==> src/rtl/store_align_unit_pkg.sv <==
// rtl/store_align_unit_pkg.sv - store type codes and FSM state encoding
package store_align_unit_pkg;

  localparam logic [1:0] ST_SB  = 2'b00;
  localparam logic [1:0] ST_SH  = 2'b01;
  localparam logic [1:0] ST_SW  = 2'b10;
  localparam logic [1:0] ST_BAD = 2'b11;

  typedef enum logic [1:0] {
    IDLE  = 2'b00,
    BEAT1 = 2'b01,
    BEAT2 = 2'b10
  } state_e;

endpackage

==> src/rtl/store_lane_gen.sv <==
// rtl/store_lane_gen.sv - byte-enable mask and lane-shifted data for one store
module store_lane_gen
  import store_align_unit_pkg::*;
(
  input  logic [1:0]  off_i,
  input  logic [1:0]  type_i,
  input  logic [31:0] data_i,
  output logic [7:0]  mask_o,
  output logic [63:0] data_o,
  output logic        span_o
);

  logic [7:0] base;

  always_comb begin
    base = 8'h00;
    case (type_i)
      ST_SB:   base = 8'h01;
      ST_SH:   base = 8'h03;
      ST_SW:   base = 8'h0F;
      default: base = 8'h00;
    endcase
    mask_o = base << off_i;
    data_o = {32'b0, data_i} << {off_i, 3'b000};
    span_o = |mask_o[7:4];
  end

endmodule

==> src/rtl/store_align_unit.sv <==
// rtl/store_align_unit.sv - splits byte-addressed stores into word writes with byte enables
module store_align_unit
  import store_align_unit_pkg::*;
(
  input  logic        CLK,
  input  logic        RST_N,
  input  logic        ReqValid,
  output logic        ReqReady,
  input  logic [31:0] ReqAddr,
  input  logic [31:0] ReqData,
  input  logic [1:0]  ReqType,
  output logic        MemValid,
  input  logic        MemReady,
  output logic [31:0] MemAddr,
  output logic [3:0]  MemWE,
  output logic [31:0] MemWD,
  output logic        Done
);

  state_e      state_q, state_d;
  logic        valid_q, valid_d;
  logic [31:0] addr_q, addr_d;
  logic [3:0]  we_q, we_d;
  logic [31:0] wd_q, wd_d;
  logic        done_q, done_d;
  logic [3:0]  hi_we_q, hi_we_d;
  logic [31:0] hi_wd_q, hi_wd_d;
  logic        span_q, span_d;

  logic [7:0]  lane_mask;
  logic [63:0] lane_data;
  logic        lane_span;
  logic        accept;

  store_lane_gen u_lane (
    .off_i  (ReqAddr[1:0]),
    .type_i (ReqType),
    .data_i (ReqData),
    .mask_o (lane_mask),
    .data_o (lane_data),
    .span_o (lane_span)
  );

  assign ReqReady = (state_q == IDLE) && RST_N;
  assign accept   = ReqValid && ReqReady;

  // Beat 1 is loaded straight from the lane generator at accept; the upper half is parked for beat 2.
  always_comb begin
    state_d = state_q;
    valid_d = valid_q;
    addr_d  = addr_q;
    we_d    = we_q;
    wd_d    = wd_q;
    done_d  = 1'b0;
    hi_we_d = hi_we_q;
    hi_wd_d = hi_wd_q;
    span_d  = span_q;
    case (state_q)
      IDLE: begin
        if (accept) begin
          if (ReqType == ST_BAD) begin
            done_d = 1'b1;
          end else begin
            state_d = BEAT1;
            valid_d = 1'b1;
            addr_d  = {ReqAddr[31:2], 2'b00};
            we_d    = lane_mask[3:0];
            wd_d    = lane_data[31:0];
            hi_we_d = lane_mask[7:4];
            hi_wd_d = lane_data[63:32];
            span_d  = lane_span;
          end
        end
      end
      BEAT1: begin
        if (MemReady) begin
          if (span_q) begin
            state_d = BEAT2;
            addr_d  = addr_q + 32'd4;
            we_d    = hi_we_q;
            wd_d    = hi_wd_q;
          end else begin
            state_d = IDLE;
            valid_d = 1'b0;
            we_d    = 4'b0000;
            done_d  = 1'b1;
          end
        end
      end
      BEAT2: begin
        if (MemReady) begin
          state_d = IDLE;
          valid_d = 1'b0;
          we_d    = 4'b0000;
          done_d  = 1'b1;
        end
      end
      default: begin
        state_d = IDLE;
        valid_d = 1'b0;
        we_d    = 4'b0000;
      end
    endcase
  end

  always_ff @(posedge CLK) begin
    if (!RST_N) begin
      state_q <= IDLE;
      valid_q <= 1'b0;
      addr_q  <= 32'd0;
      we_q    <= 4'b0000;
      wd_q    <= 32'd0;
      done_q  <= 1'b0;
      hi_we_q <= 4'b0000;
      hi_wd_q <= 32'd0;
      span_q  <= 1'b0;
    end else begin
      state_q <= state_d;
      valid_q <= valid_d;
      addr_q  <= addr_d;
      we_q    <= we_d;
      wd_q    <= wd_d;
      done_q  <= done_d;
      hi_we_q <= hi_we_d;
      hi_wd_q <= hi_wd_d;
      span_q  <= span_d;
    end
  end

  assign MemValid = valid_q;
  assign MemAddr  = addr_q;
  assign MemWE    = we_q;
  assign MemWD    = wd_q;
  assign Done     = done_q;

endmodule

==> config.mk <==
export PLATFORM = asap7
export DESIGN_NAME = store_align_unit
export DESIGN_NICKNAME = d
export VERILOG_FILES = /design/src/rtl/store_align_unit_pkg.sv /design/src/rtl/store_lane_gen.sv /design/src/rtl/store_align_unit.sv
export SDC_FILE = /design/constraint.sdc
export NUM_CORES = 1
export LEC_CHECK = 0
export BUFFER_PORTS_ARGS = -buffer_cell BUFx2_ASAP7_75t_R
export CORE_UTILIZATION = 52
export CORNER = TC
export CTS_CLUSTER_SIZE = 12
export DETAILED_ROUTE_END_ITERATION = 12
export PLACE_DENSITY = 0.77
export SLEW_MARGIN = 20
export SYNTH_ARGS = -nofsm -noshare
export SYNTH_HDL_FRONTEND = slang
export SYNTH_SLANG_ARGS = --single-unit
==> constraint.sdc <==
# times in ps, capacitances in fF
create_clock -name CLK -period 370 [get_ports CLK]
set_input_delay 92.5 -clock CLK [delete_from_list [all_inputs] [get_ports CLK]]
set_output_delay 92.5 -clock CLK [all_outputs]
set_load 2 [all_outputs]
==> results of run 1 <==
final cells by class:
type	count	area, um^2	share of cell area
Inverter	106	4.65	0.0477
Tie cell	2	0.0875	0.000897
Sequential cell	97	28.3	0.290
Tap cell	94	2.74	0.0281
Clock buffer	13	1.75	0.0179
Multi-Input combinational cell	440	47.0	0.482
Clock inverter	3	0.219	0.00224
Timing Repair Buffer	167	12.8	0.131
synthesized netlist by cell type (2+ instances only):
library cell / n
INVx1: 105
DFFHQNx1: 97
AND2x2: 63
OA211x2: 56
BUFx2: 54
AO21x1: 53
OA21x2: 38
OR3x1: 32
AO221x1: 31
AO32x1: 20
NAND2x1: 19
AND3x1: 18
OR4x1: 15
AOI21x1: 14
OR2x2: 12
OAI21x1: 11
NOR2x1: 10
AOI211x1: 9
AO222x2: 8
BUFx3: 6
OR5x1: 6
AND4x1: 5
OAI22x1: 5
OR4x2: 3
AO22x1: 2
BUFx6f: 2
NOR3x1: 2
OA33x2: 2
worst max path at each step:
| stage | start | end | slack (ps) |
|---|---|---|---|
| floorplan | ReqType[0] | MemAddr[30] | 25 |
| global route | MemAddr[4] | MemAddr[25] | 39 |
| detailed placement | ReqType[0] | MemWD[26] | 26 |
| finish | MemAddr[4] | MemAddr[25] | 44 |
| CTS | MemAddr[4] | MemAddr[25] | 49 |
| global placement | ReqType[0] | MemWD[26] | 30 |
critical path, delay by kind of cell, from the launching register on:
kind	cells	cell delay (ps)
flip-flops	1	72
AND/OR/NAND/NOR	5	238
flip-flops by register name, indices dropped and copies added (netlist names):
name,count
MemWD,32
MemWE,4
span_q,1
Done,1
MemAddr,30
hi_wd_q,24
state_q,2
MemValid,1
hi_we_q,2
through the flow:
stage | cell area, um^2 | setup slack (ps) | instances | hold WS, ps
6_report | 97.5 | 43.6 | 922 | 58.6
3_3_place_gp | 95.6 | 29.8 | 906 | 69.3
3_5_place_dp | 95.6 | 25.7 | 906 | 68.3
2_1_floorplan | 84.9 | 24.9 | 708 | 64.3
4_1_cts | 97.5 | 48.6 | 922 | 55.5
5_1_grt | 97.5 | 39.4 | 922 | 54.5
routing by layer:
layer  share of wire  wire length, um
M2              0.36              768
M3              0.46              967
M4              0.14              296
M5             0.042               90
M6                 0                0
M7                 0                0
logic make-up after synthesis:
family	after synthesis
buf+inv	169
other cells	1
simple gates	188
compound gates	252
flops	97
where the power goes:
| group | leakage [nW] | switching [mW] | internal [mW] |
|---|---|---|---|
| Clock | 2.53 | 0.108 | 0.0930 |
| Sequential | 21.6 | 0.0117 | 0.333 |
| Combinational | 63.3 | 0.0874 | 0.0839 |
==> flow_metrics.tcl, run 1 <==
set metrics [dict create \
    drt_iter0_drc 252 \
    path_max_fanout 15 \
    layout_common_cells "BUFx2, INVx1, DFFHQNx1" \
    hold_violations 0 \
    diodes 0 \
    syn-cell-area_um2 84.9 \
    synth.yosys.warnings 1 \
    port_buffers 138 \
    cp.arrival_ps 381 \
    crit_path_end_kind "flip-flop" \
    ant_nets 0 \
    drv_slew 0 \
    cp_cell_sequence "OR5x1, OR4x2, OR3x1, NAND3x1, AND4x1" \
    use_m2 0.285 \
    grt_start_max_net_pins 38 \
    nets 893 \
    dieArea_um2 218 \
    path_clk_slew_ps 30 \
    cts_resized 0 \
    cts_root_buffer "BUFx4" \
    cts_buffer_depth 2 \
    peakVddDrop_mv 2.21 \
    die_height_um 14.8 \
    timing.rr.end "MemAddr[25]" \
    path_class "reg -> reg" \
    required_ps 424 \
    ioPinCount 141 \
    finalSetupViolCount 0 \
    min_to "hi_we_q[1]" \
    final_common_cell "BUFx2" \
    r2r_start "MemAddr[4]" \
    core_area_um2 162 \
    fin_util 0.603 \
    nFillCells 870 \
    synth_compound_area_frac 0.348 \
    first_global_vias 6629 \
    wirelength_um 2120 \
    worstRegToRegCells 5 \
    fin_total_pwr_mw 0.717 \
    p_leak_nw 87.5 \
    avgSynthCellArea_um2 0.120 \
    hold_buffers 0 \
    synth_comb_area_leader "compound AO/OA/AOI/OAI gates" \
    seq_area_frac_synth 0.333 \
    synth-seq-cells 97 \
    num_vias 7393 \
    drc_errors 0 \
    numCtsBuffers 9 \
    period_share 0.882 \
    syn-instance-count 707 \
    cts_tree "built" \
    detail_route.first_pass.iterations 4 \
    critPathMaxStageDelay_ps 75 \
    drv_cap 0 \
    synthFlopType "DFFHQNx1" \
    worstHoldPathCells 2 \
    relSlewSlack 0.683 \
    grt_use_m4 0.0308 \
    place_congestion 0.583 \
    synth_top_area_frac 0.333 \
    fin_skew_ps 5.26 \
    rsz0062_at_grt "no" \
    clkLatencyLatePin_ps 67 \
    cts.htree.levels 3 \
    powerDensity_nw_per_um2 7350 \
    regToRegSetupSlack_ps 44 \
    viasPerCell 8.02 \
    hpwl_um 1620 \
    status "finished, final reports clean" \
    wire_per_inst_um 2.30 \
    synthAdderAreaFrac 0 \
    worst_pin_slew_ps 101 \
    timing.fmax_mhz 3060 \
    dieWidth_um 14.8 \
    hold_start "RST_N" \
    grt.busiest_layer "M2" \
    track_usage 0.119 \
    gr-total-overflow 0 \
    cts_sinks 97 \
    synthSimpleGateAreaFrac 0.206 \
    start_util 0.525 \
    slowest_stage "OR4x2" \
    rows 47 \
    worstHoldPathType "in -> reg" \
    synthToLayoutAreaGrowth_pct 14.9 \
    synth_cell_types 37 \
    setup_tns_ps 0 \
    layout_min_cycle_time_ps 326 \
    grt_pass1_wl_um 3300 \
    crit_path_start_kind "flip-flop" \
    grtUsagem3 0.226 \
    synth.largest_area_cell "DFFHQNx1" \
    async_reset_ff_frac 0 \
    synth_area_leaders "DFFHQNx1, OA211x2, AND2x2, AO21x1, INVx1" \
    drive_gt1_frac 0.446 \
    synthXorXnorAreaFrac 0 \
    cts_setup_buffers 0 \
]
Power figures use the tool's default switching activity.
==> run 2, diff against run 1 <==
BUFFER_PORTS_ARGS = default   (was -buffer_cell BUFx2_ASAP7_75t_R)
DONT_BUFFER_PORTS = 1   (was default)
PLACE_DENSITY = 0.7   (was 0.77)
==> run 2 against run 1 <==
Effect of this change:
- routed wire length rose by 1.2%
- critical path depth is the same
- clock skew rose by 0.35 ps
- via count down 7.7%
- maximum frequency fell by 0.66%
- core utilization is 6.4 points lower
- sequential power barely moved
- non-clock buffer count decreased by 145
- critical endpoint unchanged
- largest cell class unchanged
- highest routed layer unchanged
==> flow_metrics.tcl, run 2 (synthesized netlist as in run 1, its figures left out) <==
set metrics [dict create \
    wire_per_inst_um 2.76 \
    path_max_fanout 15 \
    start_util 0.525 \
    viasPerCell 8.78 \
    cp.arrival_ps 385 \
    crit_path_end_kind "flip-flop" \
    place_congestion 0.596 \
    cts_root_buffer "BUFx4" \
    rsz0062_at_grt "no" \
    critPathMaxStageDelay_ps 78 \
    dieArea_um2 218 \
    ioPinCount 141 \
    grt_pass1_wl_um 3220 \
    nFillCells 880 \
    cp_cell_sequence "OR4x1, OR4x2, OR3x1, NAND3x1, AND4x1" \
    worst_pin_slew_ps 107 \
    final_common_cell "INVx1" \
    setup_tns_ps 0 \
    die_height_um 14.8 \
    drv_slew 0 \
    cts_buffer_depth 2 \
    status "finished, final reports clean" \
    powerDensity_nw_per_um2 7610 \
    first_global_vias 5895 \
    cp_top_family "simple AND/OR/NAND/NOR gates" \
    fin_skew_ps 5.61 \
    drc_errors 0 \
    cts_sinks 97 \
    dieWidth_um 14.8 \
    relSlewSlack 0.665 \
    largest_reg_flops 32 \
    diodes 0 \
    path_class "reg -> reg" \
    layout_min_cycle_time_ps 329 \
    grt_start_max_net_pins 98 \
    worstHoldPathType "in -> reg" \
    peakVddDrop_mv 2.19 \
    cts_resized 0 \
    drive_gt1_frac 0.328 \
    clkLatencyLatePin_ps 69 \
    required_ps 427 \
    core_area_um2 162 \
    synthToLayoutAreaGrowth_pct 2.80 \
    cts_tree "built" \
    regToRegSetupSlack_ps 41 \
    drt_iter0_drc 350 \
    crit_path_start_kind "flip-flop" \
    slowest_stage "DFFHQNx1" \
    rows 47 \
    detail_route.first_pass.iterations 4 \
    p_leak_nw 74.1 \
    track_usage 0.119 \
    hpwl_um 1560 \
    crit_buf_inv 0 \
    period_share 0.888 \
    finalSetupViolCount 0 \
    wirelength_um 2150 \
    numCtsBuffers 9 \
    path_clk_slew_ps 33 \
    cts.htree.levels 3 \
    drv_cap 0 \
    cts_setup_buffers 0 \
    fin_total_pwr_mw 0.664 \
    hold_buffers 0 \
    nets 748 \
    port_buffers 0 \
    hold_violations 0 \
    gr-total-overflow 0 \
    ant_nets 0 \
    num_vias 6823 \
    timing.fmax_mhz 3040 \
    layout_common_cells "INVx1, DFFHQNx1, AND2x2" \
]
[run 2: cell types whose count changed in the layout (fill, tap and decap cells not counted), moves of 3 or more]
cell / before / now
BUFx2: 139 / 0
BUFx3: 26 / 19
INVx3: 3 / 0
INVx6: 0 / 3
[run 2: through the flow]
step           cells  area (um^2)  setup slack [ps]  hold slack, ps   util
3_3_place_gp     761         84.9              46.7            69.4  0.525
5_1_grt          777         87.2              34.2            20.2  0.539
6_report         777         87.2              41.5            21.7  0.539
3_5_place_dp     761         84.9              43.6            70.8  0.525
2_1_floorplan    708         84.9              24.9            64.3      -
4_1_cts          777         87.2              42.8            19.9  0.539
[run 2: worst paths after layout]
check,start,to,depth (start not counted)
max,MemAddr[7],MemAddr[25],5
min,RST_N,MemAddr[7],1
max reg2reg,MemAddr[7],MemAddr[25],5
min reg2reg,hi_wd_q[8],hi_wd_q[8],2
[run 2: worst register-to-register path, delay by kind of cell, from the launching register on]
kind | cells | stage delay, ps
flops | 1 | 78
simple gates | 5 | 238
[run 2: routing by layer]
metal	vias to the layer above	global-route usage	routed length, um
M7	-	0	0
M6	0	0	0
M5	0	0.0471	134
M4	110	0.0465	310
M3	629	0.208	932
M2	3605	0.284	771
M1	2479	-	-
[run 2: area by class of cell]
| class | instances | area (um^2) | area share |
|---|---|---|---|
| well taps | 94 | 2.74 | 0.0314 |
| inverters | 106 | 4.65 | 0.0533 |
| flip-flops and latches | 97 | 28.3 | 0.324 |
| clock buffers | 9 | 0.919 | 0.0105 |
| tie cells | 2 | 0.0875 | 0.00100 |
| clock inverters | 7 | 1.44 | 0.0165 |
| multi-input cells | 440 | 47.0 | 0.539 |
| repair buffers | 22 | 2.10 | 0.0241 |
[run 2: report_power, final]
| part | internal [mW] | switching [mW] |
|---|---|---|
| clock network | 0.0593 | 0.129 |
| logic | 0.0619 | 0.0683 |
| registers | 0.333 | 0.0119 |
| total | 0.454 | 0.210 |
==> run 3, diff against run 2 <==
--- a/constraint.sdc
+++ b/constraint.sdc
@@ -4,2 +4,2 @@
 set_output_delay 92.5 -clock CLK [all_outputs]
-set_load 2 [all_outputs]
+set_load 1 [all_outputs]
==> run 3 against run 2 <==
Effect of this change:
- total power grew 3.2%
- register-to-register slack got worse by 2 ps
- via count decreased by 1.6%
- largest power group unchanged
- die area is the same
- critical path depth unchanged
- largest cell class unchanged
- first-iteration DRC count decreased by 46%
- final cell count down 0.13%
- worst setup slack got worse by 1.5 ps
- clock skew grew 0.32 ps
==> flow_metrics.tcl, run 3 (synthesized netlist as in run 1, its figures left out) <==
set metrics [dict create \
    status "finished, final reports clean" \
    place_congestion 0.579 \
    hold_start "RST_N" \
    period_share 0.892 \
    path_clk_slew_ps 34 \
    power.net_switching_mw 0.198 \
    drive_gt1_frac 0.327 \
    timing.fmax_mhz 3030 \
    final_common_cell "INVx1" \
    detail_route.first_pass.iterations 4 \
    worst_slack_ps 40.0 \
    layout_common_cells "INVx1, DFFHQNx1, AND2x2" \
    dieWidth_um 14.8 \
    switching_share 0.289 \
    numCtsBuffers 9 \
    min_to "MemAddr[7]" \
    start_util 0.525 \
    track_usage 0.117 \
    worst_pin_slew_ps 107 \
    clkLatencyLatePin_ps 70 \
    wl_m2_um 762 \
    p_leak_nw 74.8 \
    diodes 0 \
    hold_violations 0 \
    wire_per_inst_um 2.75 \
    powerDensity_nw_per_um2 7850 \
    path_class "reg -> reg" \
    p_seq_frac 0.503 \
    cp_cell_sequence "OR4x1, OR4x2, OR3x1, NAND3x1, AND4x1" \
    worstHoldPathCells 1 \
    p_int_mw 0.487 \
    dr_wl_m3_um 905 \
    cp.depth 5 \
    regToRegSetupSlack_ps 40 \
    hold_buffers 0 \
    drc_errors 0 \
    place_area_um2 84.9 \
    drv_slew 0 \
    use_m2 0.271 \
    synthToLayoutAreaGrowth_pct 2.78 \
    first_global_vias 5899 \
    drv_cap 0 \
    place_inst 760 \
    r2r_start "MemAddr[7]" \
    required_ps 427 \
    peakVddDrop_mv 3.22 \
    gr-total-overflow 0 \
    cts.htree.levels 3 \
    grt_use_m4 0.0508 \
    fin_util 0.539 \
    largest_reg_flops 32 \
    crit_path_start_kind "flip-flop" \
    ioPinCount 141 \
    pre_cts_ws_ps 42.5 \
    ant_nets 0 \
    fin_area_um2 87.2 \
    rsz0062_at_grt "no" \
    die_height_um 14.8 \
    wirelength_um 2130 \
    rows 47 \
    cts_resized 0 \
    core_area_um2 162 \
    grt_pass1_wl_um 3170 \
    viasPerCell 8.65 \
    grt.busiest_layer "M2" \
    layout_min_cycle_time_ps 330 \
    num_vias 6713 \
    cts_setup_buffers 0 \
    drt_iter0_drc 188 \
    critPathMaxStageDelay_ps 78 \
    hpwl_um 1550 \
    slowest_stage "DFFHQNx1" \
    worstHoldPathType "in -> reg" \
    cts_tree "built" \
    combPwrFrac 0.182 \
    path_max_fanout 15 \
    cts_buffer_depth 2 \
    crit_buf_inv 0 \
    relSlewSlack 0.666 \
    routed-wl-m4_um 326 \
    port_buffers 0 \
    dieArea_um2 218 \
    cts_sinks 97 \
    fin_cells 776 \
    nets 747 \
    fin_total_pwr_mw 0.685 \
    finalSetupViolCount 0 \
    setup_tns_ps 0 \
    power_frac_clock 0.316 \
    crit_path_end_kind "flip-flop" \
    worstRegToRegCells 5 \
    cp_top_family "simple AND/OR/NAND/NOR gates" \
    timing.rr.end "MemAddr[25]" \
    grtUsagem3 0.206 \
    fin_skew_ps 5.93 \
    grt_start_max_net_pins 98 \
    cts_root_buffer "BUFx4" \
    hold_ws_ps 22.5 \
    cp.arrival_ps 387 \
]
==> run 3: how the worst max path moves through the flow <==
| stage | startpoint | endpoint | slack [ps] |
|---|---|---|---|
| finish | MemAddr[7] | MemAddr[25] | 40 |
| global placement | ReqType[1] | MemAddr[12] | 46 |
| CTS | MemAddr[7] | MemAddr[25] | 46 |
| floorplan | ReqType[0] | MemAddr[30] | 25 |
| global route | MemAddr[7] | MemAddr[25] | 38 |
| detailed placement | ReqType[1] | MemAddr[4] | 43 |
==> run 3: power groups by stage <==
stage	clock network [mW]	logic, mW	registers [mW]
6_report	0.216	0.124	0.345
4_1_cts	0.217	0.124	0.345
5_1_grt	0.226	0.130	0.346
3_3_place_gp	0	0.123	0.358
3_5_place_dp	0	0.124	0.358
2_1_floorplan	0	0.120	0.356
==> run 3: cell type report <==
class	instances	area, um^2
clock buffers	11	1.56
clock inverters	5	0.816
fillers	859	74.5
inverters	106	4.65
multi-input cells	440	47.0
flip-flops and latches	97	28.3
well taps	94	2.74
tie cells	2	0.0875
repair buffers	21	2.07
==> run 3: routing by layer <==
layer | vias up | share of wire
M7 | - | 0
M6 | 0 | 0
M5 | 2 | 0.064
M4 | 108 | 0.15
M3 | 604 | 0.42
M2 | 3522 | 0.36
M1 | 2477 | -
